`src/rtl/transition_encoder_tx.sv`:
```
// rtl/transition_encoder_tx.sv - transition-based serial line encoder with optional bit stuffing
//
// Purpose:
//   Serialises WIDTH-bit words onto a single line using transition coding:
//   a 1 toggles the line, a 0 holds it.
//
//   The line level is kept across idle periods, so each new word is encoded
//   relative to wherever the line was left.
//
//   Defining TRANSITION_STUFF_EN inserts a forced toggle (stuff cycle) after
//   five consecutive 0 bits. This bounds the time between edges on the line.
//
// Parameters:
//   WIDTH      data bits per word (2..16)
//   LSB_FIRST  0 = MSB sent first, 1 = LSB sent first
//
// Ports:
//   Clk        clock, rising edge
//   Clr        asynchronous active-high reset
//   Din        word to encode
//   Din_valid  Din holds a valid word
//   Din_ready  word accepted this cycle when high together with Din_valid
//   Line       registered encoded line
//   Busy       high whenever the FSM is not idle
//   Stuff      high while Line shows a stuffed toggle (0 without TRANSITION_STUFF_EN)

module transition_encoder_tx #(
  parameter int WIDTH     = 8,
  parameter bit LSB_FIRST = 1'b0
) (
  input  logic             Clk,
  input  logic             Clr,
  input  logic [WIDTH-1:0] Din,
  input  logic             Din_valid,
  output logic             Din_ready,
  output logic             Line,
  output logic             Busy,
  output logic             Stuff
);

  localparam int CW = $clog2(WIDTH + 1);
  localparam logic [CW-1:0] CNT_FULL = CW'(WIDTH);
  localparam logic [CW-1:0] CNT_ONE  = CW'(1);

`ifdef TRANSITION_STUFF_EN
  typedef enum logic [1:0] {IDLE = 2'd0, SEND = 2'd1, STUFF = 2'd2} state_t;
`else
  typedef enum logic [1:0] {IDLE = 2'd0, SEND = 2'd1} state_t;
`endif

  state_t           state, state_nxt;
  logic [WIDTH-1:0] shreg, shreg_nxt;
  logic [CW-1:0]    bit_cnt, bit_cnt_nxt;
  logic             line_nxt;
  logic             cur_bit;
  logic [WIDTH-1:0] shreg_shift;

  // Bit about to be emitted and the register after it is consumed
  assign cur_bit     = LSB_FIRST ? shreg[0] : shreg[WIDTH-1];
  assign shreg_shift = LSB_FIRST ? {1'b0, shreg[WIDTH-1:1]} : {shreg[WIDTH-2:0], 1'b0};

  assign Busy      = (state != IDLE);
  assign Din_ready = (state == IDLE) && !Clr;

`ifdef TRANSITION_STUFF_EN
  logic [2:0] run_cnt, run_cnt_nxt;
  logic       stuff_nxt;

  always_ff @(posedge Clk or posedge Clr) begin
    if (Clr) begin
      state   <= IDLE;
      shreg   <= '0;
      bit_cnt <= '0;
      Line    <= 1'b0;
      run_cnt <= 3'd0;
      Stuff   <= 1'b0;
    end else begin
      state   <= state_nxt;
      shreg   <= shreg_nxt;
      bit_cnt <= bit_cnt_nxt;
      Line    <= line_nxt;
      run_cnt <= run_cnt_nxt;
      Stuff   <= stuff_nxt;
    end
  end

  always_comb begin
    state_nxt   = state;
    shreg_nxt   = shreg;
    bit_cnt_nxt = bit_cnt;
    line_nxt    = Line;
    run_cnt_nxt = run_cnt;
    stuff_nxt   = 1'b0;
    case (state)
      IDLE: begin
        run_cnt_nxt = 3'd0;
        if (Din_valid) begin
          shreg_nxt   = Din;
          bit_cnt_nxt = CNT_FULL;
          state_nxt   = SEND;
        end
      end
      SEND: begin
        line_nxt    = Line ^ cur_bit;
        shreg_nxt   = shreg_shift;
        bit_cnt_nxt = bit_cnt - CNT_ONE;
        run_cnt_nxt = cur_bit ? 3'd0 : run_cnt + 3'd1;
        // The fifth zero in a row forces a stuff cycle, even after the last bit
        if (!cur_bit && run_cnt == 3'd4) begin
          state_nxt = STUFF;
        end else if (bit_cnt == CNT_ONE) begin
          state_nxt   = IDLE;
          run_cnt_nxt = 3'd0;
        end
      end
      STUFF: begin
        line_nxt    = ~Line;
        stuff_nxt   = 1'b1;
        run_cnt_nxt = 3'd0;
        state_nxt   = (bit_cnt == '0) ? IDLE : SEND;
      end
      default: state_nxt = IDLE;
    endcase
  end
`else
  assign Stuff = 1'b0;

  always_ff @(posedge Clk or posedge Clr) begin
    if (Clr) begin
      state   <= IDLE;
      shreg   <= '0;
      bit_cnt <= '0;
      Line    <= 1'b0;
    end else begin
      state   <= state_nxt;
      shreg   <= shreg_nxt;
      bit_cnt <= bit_cnt_nxt;
      Line    <= line_nxt;
    end
  end

  always_comb begin
    state_nxt   = state;
    shreg_nxt   = shreg;
    bit_cnt_nxt = bit_cnt;
    line_nxt    = Line;
    case (state)
      IDLE: begin
        if (Din_valid) begin
          shreg_nxt   = Din;
          bit_cnt_nxt = CNT_FULL;
          state_nxt   = SEND;
        end
      end
      SEND: begin
        line_nxt    = Line ^ cur_bit;
        shreg_nxt   = shreg_shift;
        bit_cnt_nxt = bit_cnt - CNT_ONE;
        if (bit_cnt == CNT_ONE) state_nxt = IDLE;
      end
      default: state_nxt = IDLE;
    endcase
  end
`endif

endmodule

```
`config.mk`:
```
export PLATFORM = ihp-sg13g2
export DESIGN_NAME = transition_encoder_tx
export DESIGN_NICKNAME = d
export VERILOG_FILES = /design/src/rtl/transition_encoder_tx.sv
export SDC_FILE = /design/constraint.sdc
export NUM_CORES = 1
export LEC_CHECK = 0
export BUFFER_PORTS_ARGS = -buffer_cell sg13g2_buf_4
export CAP_MARGIN = 10
export CORE_AREA = 24 24 87 90
export DETAILED_ROUTE_END_ITERATION = 8
export DIE_AREA = 0 0 111 114
export GPL_ROUTABILITY_DRIVEN = 1
export PLACE_DENSITY = 0.53
export SETUP_SLACK_MARGIN = 0.05
export SYNTH_ARGS = -nofsm -noshare
export SYNTH_HDL_FRONTEND = slang
export SYNTH_SLANG_ARGS = --single-unit
```
`constraint.sdc`:
```
create_clock -name Clk -period 1.9 [get_ports Clk]
set_input_delay 0.57 -clock Clk [delete_from_list [all_inputs] [get_ports Clk]]
set_output_delay 0.57 -clock Clk [all_outputs]
set_load 0.01 [all_outputs]
```
==> reports/qor.csv, run 1 <==
metric,value,unit
Via density,5.61,
GRT overflow,0,
Core Rows,16,
"most used cell, CP",buf_4,
Num Clock Sinks,14,
total power,990,uW
input/output buffers,13,
Max Fclk,0.730,GHz
# DRC,0,
die area,0.0127,mm^2
I/O pin cnt,15,
vias in the first global route,548,
Initial Util,34.1,%
Die Ht,114,um
PwrDens,682,mW/mm^2
Final min period,1.37,ns
core area,0.00380,mm^2
sequential-to-total area share from yosys stat,52.9,%
post-route ant nets,0,
Max-Cap Viols,0,
die width,111,um
critical path class,primary input to output pin,
Yosys cell types,23,
CP max-delay cell,buf_4,
antenna violations before repair,0,
"area leader, netlist",dfrbpq_1,
CTS Buf Count,3,
final hold vios,0,
Reg2Reg Setup Slack,1.05,ns
VDD IR max,3.10,mV
Worst Path Required,1.33,ns
# diodes,0,
synthesis-stage register bit count,14,
pins over their fanout limit,0,
"Reg clk slew, reported paths",0.07,ns
crit-path max FO,2,
CTS tree,done,
Clock Skew,0.00316,ns
total wire length,2.03,mm
"Net count, final",103,
clock buffer depth,2,
RSZ-0062 raised after global routing,no,
yosys synthesis warning count,1,
Setup TNS,0,ns
run status,finished clean,
Final Wtd Congestion,0.498,
postcts setup bufs,0,
Final period util,72.1,%
Post-synth top cells,"14 x dfrbpq_1, 9 x a21oi_1, 9 x nand2_1, 9 x o21ai_1, 8 x nor2b_1",
top-area cell type share of the netlist area,52.9,%
worst-margin pin slew,0.229,ns
detailed placement HPWL,1.59,mm
Skew-Pair Late Insertion Delay,0.17,ns
Worst slew margin,90.9,%
Avg WL per Cell,22.6,um
Final Max Slew Viols,0,
Synth area leaders,"dfrbpq_1 53%, a21oi_1 6.3%, o21ai_1 6.3%",
Post-Synthesis Cell Area,0.00130,mm^2
CP arrival,0.80,ns
Leak,153,nW
tap cells,0,
Mapped Nets,85,
final setup fails,0,
clk root buf,buf_2,
H-tree depth,1,
"slowest stage delay, CP",0.11,ns
most frequent cell after synthesis,dfrbpq_1,
Startpoint Class,primary input,
largest net degree at the start of global routing,9,
Hold Crit Class,flop to flop,
PostCTS Resize Cnt,0,
worst-path cell chain,buf_4 > nor2_1 > buf_4,
critical path endpoint category,output pin,
Mapped Cells,74,
DR vias,505,
"Hold-fix buffers, CTS",0,
Main synth FF type,dfrbpq_1,
mean area per synthesized cell,17.5,um^2
first-pass GRT wire length,3.25,mm
All-Layer GR Usage,2.43,%
DR iter-0 viols,28,
Initial DRT Pass Iterations,3,
Layout area overhead,11.9,%
share of layout cells above drive strength 1,22.2,%
cell type report:
class                           count  area [um^2]
Fill cell                         249         2350
Sequential cell                    14          686
Multi-Input combinational cell     50          475
Timing Repair Buffer               19          234
Clock buffer                        3         27.2
Inverter                            3         21.8
Tie cell                            1         7.26
cells in the final DEF (no fill, tap or decap):
master    synthesis  routed
dfrbpq_1         14      14
buf_4             2      13
nand2_1           9       9
a21oi_1           9       9
o21ai_1           9       9
nor2b_1           8       8
buf_1             1       5
buf_2             0       4
nand2b_1          2       2
nor2_1            2       2
inv_1             2       2
xnor2_1           2       2
nor3_2            1       1
a22oi_1           1       1
inv_4             1       1
nor3_1            1       1
a21o_1            1       1
nor4_1            1       1
nor2_2            1       1
and2_1            1       1
xor2_1            1       1
mux2_1            1       1
tielo             1       1
through the flow:
stage	cells	utilization (%)	setup WS (ns)	area, um^2	hold WS, ns
CTS	90	38.2	0.527	1450	0.298
floorplan	74	-	0.678	1300	0.260
global route	90	38.2	0.513	1450	0.307
detailed placement	87	37.5	0.530	1420	0.275
global placement	87	37.5	0.543	1420	0.268
finish	90	38.2	0.531	1450	0.295
critical path, delay by kind of cell:
kind	cells	cell delay, ns
buffers and inverters	2	0.17
AND/OR/NAND/NOR	1	0.06
cells by family (layout without fill, tap and decap cells):
family / count (synthesis) / in the layout / synth area share [%]
flip-flops: 14 / 14 / 52.9
AO/OA/AOI/OAI: 20 / 20 / 14.4
AND/OR/NAND/NOR: 26 / 26 / 17.5
XOR/XNOR: 3 / 3 / 3.36
multiplexers: 1 / 1 / 1.40
buffers and inverters: 9 / 25 / 9.93
other: 1 / 1 / 0.559
sequential cells by signal, indices dropped and copies added, names as in the netlist:
register and cells:
bit_cnt 4, shreg 8, Line 1, state 1
power by group:
group | switching [mW] | internal [mW]
Sequential | 0.0608 | 0.569
Clock | 0.0579 | 0.0319
Combinational | 0.116 | 0.154
per-layer routing:
metal	track usage (%)	wire, um	up-vias
Metal5	0	0	-
Metal4	0	0	0
Metal3	4.43	1000	0
Metal2	5.40	1030	221
Metal1	-	-	284
path summary, 6_finish.rpt:
| check | cells past startpoint | to | start |
|---|---|---|---|
| hold / removal | 2 | shreg[6] | shreg[5] |
| max in group asynchronous | 3 | state[0] | Clr |
| setup / recovery | 3 | Din_ready | Clr |
| setup reg to reg | 4 | shreg[4] | state[0] |
| min in group asynchronous | 2 | bit_cnt[2] | Clr |
| hold reg to reg | 2 | shreg[6] | shreg[5] |
Power figures use the tool's default switching activity.
==> run 2: changes to the inputs <==
--- a/config.mk
+++ b/config.mk
@@ -5,13 +5,14 @@
 export SDC_FILE = /design/constraint.sdc
 export NUM_CORES = 1
 export LEC_CHECK = 0
+export ABC_AREA = 1
 export BUFFER_PORTS_ARGS = -buffer_cell sg13g2_buf_4
 export CAP_MARGIN = 10
 export CORE_AREA = 24 24 87 90
 export DETAILED_ROUTE_END_ITERATION = 8
 export DIE_AREA = 0 0 111 114
 export GPL_ROUTABILITY_DRIVEN = 1
-export PLACE_DENSITY = 0.53
+export PLACE_DENSITY = 0.52
 export SETUP_SLACK_MARGIN = 0.05
 export SYNTH_ARGS = -nofsm -noshare
 export SYNTH_HDL_FRONTEND = slang
==> constraint.sdc (replaced) <==
create_clock -name Clk -period 1.23 [get_ports Clk]
set_input_delay 0.369 -clock Clk [delete_from_list [all_inputs] [get_ports Clk]]
set_output_delay 0.369 -clock Clk [all_outputs]
set_load 0.01 [all_outputs]
==> run 2 against run 1 <==
  * Clock skew is essentially flat
  * Cell count grew 6.7%
  * Worst hold slack is essentially flat
  * Global-route usage is essentially flat
  * Synthesized area shrank 8.0%
  * Sequential power grew 49%
  * Clock power grew 57%
==> reports/qor.csv, run 2 <==
metric,value,unit,change
"Reg clk slew, reported paths",0.08,ns,about the same
vias in the first global route,568,,+3.6%
CP arrival,0.65,ns,-0.15 ns
synthesis-stage register bit count,14,,unchanged
Post-synth top cells,"32 x nand2_1, 14 x dfrbpq_1, 8 x nand3_1",,
GRT overflow,0,,unchanged
Mapped Nets,89,,+4.7%
most frequent cell after synthesis,nand2_1,,
Die Ht,114,um,unchanged
tap cells,0,,unchanged
VDD IR max,29.4,mV,+850%
post-route ant nets,0,,unchanged
Worst Path Required,0.86,ns,-0.47 ns
PwrDens,1010,mW/mm^2,+48%
Final min period,1.02,ns,
Mapped Cells,78,,+5.4%
"Net count, final",109,,+5.8%
crit-path max FO,8,,+6
Placed Instances,93,,+6.9%
Layout area overhead,20.7,%,
Clock Power Share,9.6,%,+0.5 points
Max-Cap Viols,0,,unchanged
# DRC,0,,unchanged
final hold vios,0,,unchanged
Hold Crit Class,flop to flop,,
Main synth FF type,dfrbpq_1,,
post-route cell area,0.00144,mm^2,-0.75%
I/O pin cnt,15,,unchanged
largest net degree at the start of global routing,9,,unchanged
Comb power frac,25.9,%,-1.4 points
Via density,5.39,,-4.0%
Skew-Pair Late Insertion Delay,0.18,ns,about the same
Final Wtd Congestion,0.482,,-3.2%
detailed placement HPWL,1.53,mm,-3.9%
run status,finished clean,,
filler-free cell count of the finished design,96,,+6.7%
pins over their fanout limit,0,,unchanged
worst-margin pin slew,0.213,ns,-0.0161 ns
total net switching power,361,uW,+54%
register area,686,um^2,unchanged
critical path class,flop to output pin,,
Net Sw Frac,24.8,%,+1.0 points
input/output buffers,13,,unchanged
first-pass GRT wire length,3.25,mm,+0.22%
Avg WL per Cell,20.4,um,-9.5%
H-tree depth,1,,unchanged
DR iter-0 viols,28,,unchanged
top flop regs,"shreg x8, bit_cnt x4",,
Synth area leaders,"dfrbpq_1 57%, nand2_1 19%, nand3_1 6.1%",,
Fin Hold WS,0.295,ns,-0.000302 ns
final setup fails,0,,unchanged
mean area per synthesized cell,15.3,um^2,-13%
Post-Place Cell Area,0.00141,mm^2,-0.76%
top-area cell type share of the netlist area,57.4,%,+4.6 points
most flop-heavy register,shreg,,
yosys synthesis warning count,1,,unchanged
postcts setup bufs,0,,unchanged
CTS Buf Count,3,,unchanged
Num Clock Sinks,14,,unchanged
Post-Synthesis Cell Area,0.00119,mm^2,-8.0%
Final period util,83.2,%,
Worst slew margin,91.5,%,+0.64 points
Seq pwr share,64.5,%,+0.8 points
Setup TNS,0,ns,unchanged
clock buffer depth,2,,unchanged
fillers,257,,+3.2%
# diodes,0,,unchanged
"most common cell after layout, fill and taps aside",nand2_1,,
Startpoint Class,flop,,
Clock Skew,0.00359,ns,+0.000425 ns
Max Fclk,0.977,GHz,
RSZ-0062 raised after global routing,no,,
core area,0.00380,mm^2,unchanged
Int Pwr,1.10,mW,+45%
die area,0.0127,mm^2,unchanged
Final Max Slew Viols,0,,unchanged
clk root buf,buf_2,,
sequential-to-total area share from yosys stat,57.4,%,+4.6 points
Leak,153,nW,-0.42%
PostCTS Resize Cnt,0,,unchanged
Initial DRT Pass Iterations,3,,unchanged
die width,111,um,unchanged
CTS tree,done,,
critical path endpoint category,output pin,,
share of layout cells above drive strength 1,22.9,%,+0.69 points
most frequent cells in the layout,"32 x nand2_1, 14 x dfrbpq_1, 13 x buf_4",,
total wire length,1.96,mm,-3.5%
Yosys cell types,16,,-30%
DR vias,517,,+2.4%
Util after Layout,37.9,%,-0.29 points
"Hold-fix buffers, CTS",0,,unchanged
area taken by multi-input logic gates,434,um^2,-8.8%
Core Rows,16,,unchanged
All-Layer GR Usage,2.42,%,-0.0082 points
max FFs per register,8,,unchanged
antenna violations before repair,0,,unchanged
"area leader, netlist",dfrbpq_1,,
Initial Util,31.4,%,-2.7 points
run 2: cell count changes in the layout (fill, tap and decap cells not counted), moves of 2 or more:
| cell | delta |
|---|---|
| nand3_1 | +8 |
| inv_1 | +2 |
| o21ai_1 | -7 |
| a21oi_1 | -7 |
| buf_1 | -3 |
| nand2_1 | +23 |
| nor2_1 | +3 |
| nor2b_1 | -8 |
run 2: path summary, 6_finish.rpt:
kind | startpoint | end | slack, ns | cells after the start
max in group asynchronous | Clr | Line | 0.54 | 3
worst min-delay path | Line | Line | 0.29 | 1
worst min register to register | Line | Line | 0.29 | 1
worst max register to register | state[0] | shreg[6] | 0.38 | 6
worst max-delay path | state[0] | Din_ready | 0.21 | 2
min in group asynchronous | Clr | shreg[2] | 0.57 | 2
run 2: through the flow:
| step | setup WS (ns) | power (mW) |
|---|---|---|
| 2_1_floorplan | 0.410 | 1.19 |
| 3_3_place_gp | 0.267 | 1.33 |
| 3_5_place_dp | 0.239 | 1.34 |
| 4_1_cts | 0.184 | 1.47 |
| 5_1_grt | 0.136 | 1.56 |
| 6_report | 0.206 | 1.46 |
run 2: per-layer routing:
metal	up-vias	track usage (%)	part of all wire [%]	routed length, um
Metal1	289	-	-	-
Metal2	226	4.90	46	911
Metal3	2	4.77	53	1050
Metal4	0	0	0.10	2
Metal5	-	0	0	0
run 2: cell families after synthesis:
kind of cell,Yosys count,share of synthesized area (%)
DFF,14,57.4
buffers and inverters,9,5.62
AOI/OAI and AO/OA,5,4.10
other,1,0.608
xor gates and xnor gates,1,1.22
and+or+nand+nor,48,31.0
run 2: power groups by stage:
stage,logic (mW),clock network (mW),registers (mW)
after floorplan,0.253,0,0.939
after global placement,0.376,0,0.959
after detailed placement,0.386,0,0.956
after CTS,0.385,0.147,0.942
after global routing,0.439,0.162,0.959
final,0.377,0.141,0.940
run 2: final cells by class:
class	count	area share, %
Clock buffer	3	1.89
Tie cell	1	0.504
Inverter	7	3.53
Multi-Input combinational cell	54	30.1
Timing Repair Buffer	17	16.4
Sequential cell	14	47.6
run 2: worst max-delay path: stages (launching register included):
cell and delay [ns]:
dfrbpq_1 0.27, nor2_1 0.10, buf_4 0.11
==> run 3: changes to the inputs <==
==> constraint.sdc (replaced) <==
create_clock -name Clk -period 0.9 [get_ports Clk]
set_input_delay 0.27 -clock Clk [delete_from_list [all_inputs] [get_ports Clk]]
set_output_delay 0.27 -clock Clk [all_outputs]
set_load 0.01 [all_outputs]
==> run 3 against run 2 <==
  * Worst hold slack got worse by 0.045 ns
  * Global-route usage about the same
  * Clock skew increased by 0.0041 ns
  * Register-to-register slack got worse by 0.27 ns
  * Sequential power increased by 36%
  * Wire length increased by 9.2%
  * Combinational power increased by 63%
  * Sequential share of layout area decreased by 2.3 points
  * Clock power increased by 38%
  * Sequential cell count unchanged
  * Utilization increased by 2.0 points
  * Critical path type unchanged
  * Highest routed layer unchanged
==> reports/qor.csv, run 3 (synthesis gave the netlist of run 2 again) <==
metric,value,unit,change
area taken by multi-input logic gates,437,um^2,+0.84%
Crit Reg-Reg Endpoint,bit_cnt[3],,
Die Ht,114,um,unchanged
top flop regs,"shreg x8, bit_cnt x4",,
RSZ-0062 raised after global routing,yes,,
final hold vios,0,,unchanged
Clock Power Share,9.3,%,-0.3 points
worst-margin pin slew,0.174,ns,-0.0386 ns
total net switching power,530,uW,+47%
clk root buf,buf_2,,
Critical R2R Launch,state[0],,
Layout area overhead,27.1,%,
VDD IR max,20.8,mV,-29%
Core Rows,16,,unchanged
H-tree depth,1,,unchanged
# diodes,0,,unchanged
Net Sw Frac,25.3,%,+0.55 points
register area,688,um^2,+0.26%
first-pass GRT wire length,3.25,mm,-0.22%
Final Wtd Congestion,0.482,,about the same
worst-case reg-to-reg path depth,7,,+1
fillers,251,,-2.3%
Worst Setup SP,state[0],,
DR iter-0 viols,27,,-3.6%
Hold Crit Class,primary input to flop,,
run status,finished clean,,
most flop-heavy register,shreg,,
"Reg clk slew, reported paths",0.09,ns,about the same
Startpoint Class,flop,,
final setup fails,0,,unchanged
max FFs per register,8,,unchanged
die area,0.0127,mm^2,unchanged
vias in the first global route,569,,+0.18%
Worst Hold End,shreg[0],,
Avg WL per Cell,20.6,um,+0.78%
Reg2Reg Setup Slack,0.11,ns,-0.27 ns
All-Layer GR Usage,2.45,%,+0.025 points
Initial Util,31.4,%,unchanged
tap cells,0,,unchanged
Int Pwr,1.56,mW,+42%
die width,111,um,unchanged
Max Fclk,1.20,GHz,
PwrDens,1380,mW/mm^2,+36%
detailed placement HPWL,1.67,mm,+9.3%
critical path class,flop to output pin,,
CTS Buf Count,3,,unchanged
"Net count, final",117,,+7.3%
share of layout cells above drive strength 1,25.0,%,+2.1 points
total wire length,2.14,mm,+9.2%
Worst slew margin,93.0,%,+1.5 points
pins over their fanout limit,0,,unchanged
CTS tree,done,,
DR vias,531,,+2.7%
Comb power frac,29.4,%,+3.5 points
most frequent cells in the layout,"32 x nand2_1, 13 x dfrbpq_1, 12 x buf_4",,
Post-Place Cell Area,0.00144,mm^2,+1.5%
Final period util,92.5,%,
Leak,149,nW,-2.3%
# DRC,0,,unchanged
Seq pwr share,61.3,%,-3.2 points
Util after Layout,39.9,%,+2.0 points
I/O pin cnt,15,,unchanged
Clock Skew,0.00771,ns,+0.00412 ns
Final min period,0.833,ns,
input/output buffers,13,,unchanged
antenna violations before repair,0,,unchanged
Setup TNS,0,ns,unchanged
clock buffer depth,2,,unchanged
Via density,5.11,,-5.2%
Initial DRT Pass Iterations,4,,+1
Worst Path Required,0.63,ns,-0.23 ns
CP arrival,0.56,ns,-0.09 ns
Max-Cap Viols,0,,unchanged
GRT overflow,0,,unchanged
core area,0.00380,mm^2,unchanged
"most common cell after layout, fill and taps aside",nand2_1,,
critical path endpoint category,output pin,,
HP Start,Din[0],,
Skew-Pair Late Insertion Delay,0.18,ns,about the same
Final Max Slew Viols,0,,unchanged
post-route cell area,0.00152,mm^2,+5.3%
hold path cells,3,,+2
largest net degree at the start of global routing,9,,unchanged
crit-path max FO,6,,-2
Num Clock Sinks,14,,unchanged
post-route ant nets,0,,unchanged
[run 3: final cells by class]
class / instances / area share [%]
flip-flops and latches: 14 / 45.3
clock buffers: 3 / 1.79
inverters: 7 / 3.35
multi-input cells: 54 / 28.8
repair buffers: 25 / 20.2
tie cells: 1 / 0.478
[run 3: worst max path at each step]
| stage | to |
|---|---|
| floorplan | Din_ready |
| global placement | shreg[7] |
| detailed placement | shreg[7] |
| CTS | Din_ready |
| global route | Din_ready |
| finish | Din_ready |
[run 3: timing repair]
item / CTS / global route
hold buffers: 0 / 0
pin swaps: 1 / 1
hold endpoints to repair: 0 / 0
setup endpoints to repair: 3 / 7
resized for setup: 3 / 1
setup buffers: 3 / 2
[run 3: metal layers]
| metal | routed length (um) | vias up | GRT usage (%) |
|---|---|---|---|
| Metal1 | - | 305 | - |
| Metal2 | 1060 | 222 | 5.09 |
| Metal3 | 1070 | 4 | 4.72 |
| Metal4 | 7 | 0 | 0 |
| Metal5 | 0 | - | 0 |
[run 3: per-stage QoR]
stage / hold slack, ns / total power, mW / worst slack, ns / cells
final: 0.250 / 2.09 / 0.0673 / 104
after global routing: 0.247 / 2.23 / 0.0150 / 104
after CTS: 0.251 / 2.10 / 0.0542 / 102
after detailed placement: 0.277 / 1.87 / 0.0560 / 96
after global placement: 0.273 / 1.86 / 0.0698 / 96
after floorplan: 0.263 / 1.63 / 0.192 / 78
[run 3: worst max-delay path: stages (launching register included)]
cell	delay, ns
dfrbpq_2	0.24
nor2_2	0.07
buf_8	0.08
[run 3: power groups by stage]
stage	Clock [mW]	Sequential, mW	Combinational (mW)
CTS	0.202	1.29	0.609
finish	0.194	1.28	0.615
detailed placement	0	1.32	0.551
global placement	0	1.31	0.543
floorplan	0	1.28	0.346
global route	0.225	1.31	0.698
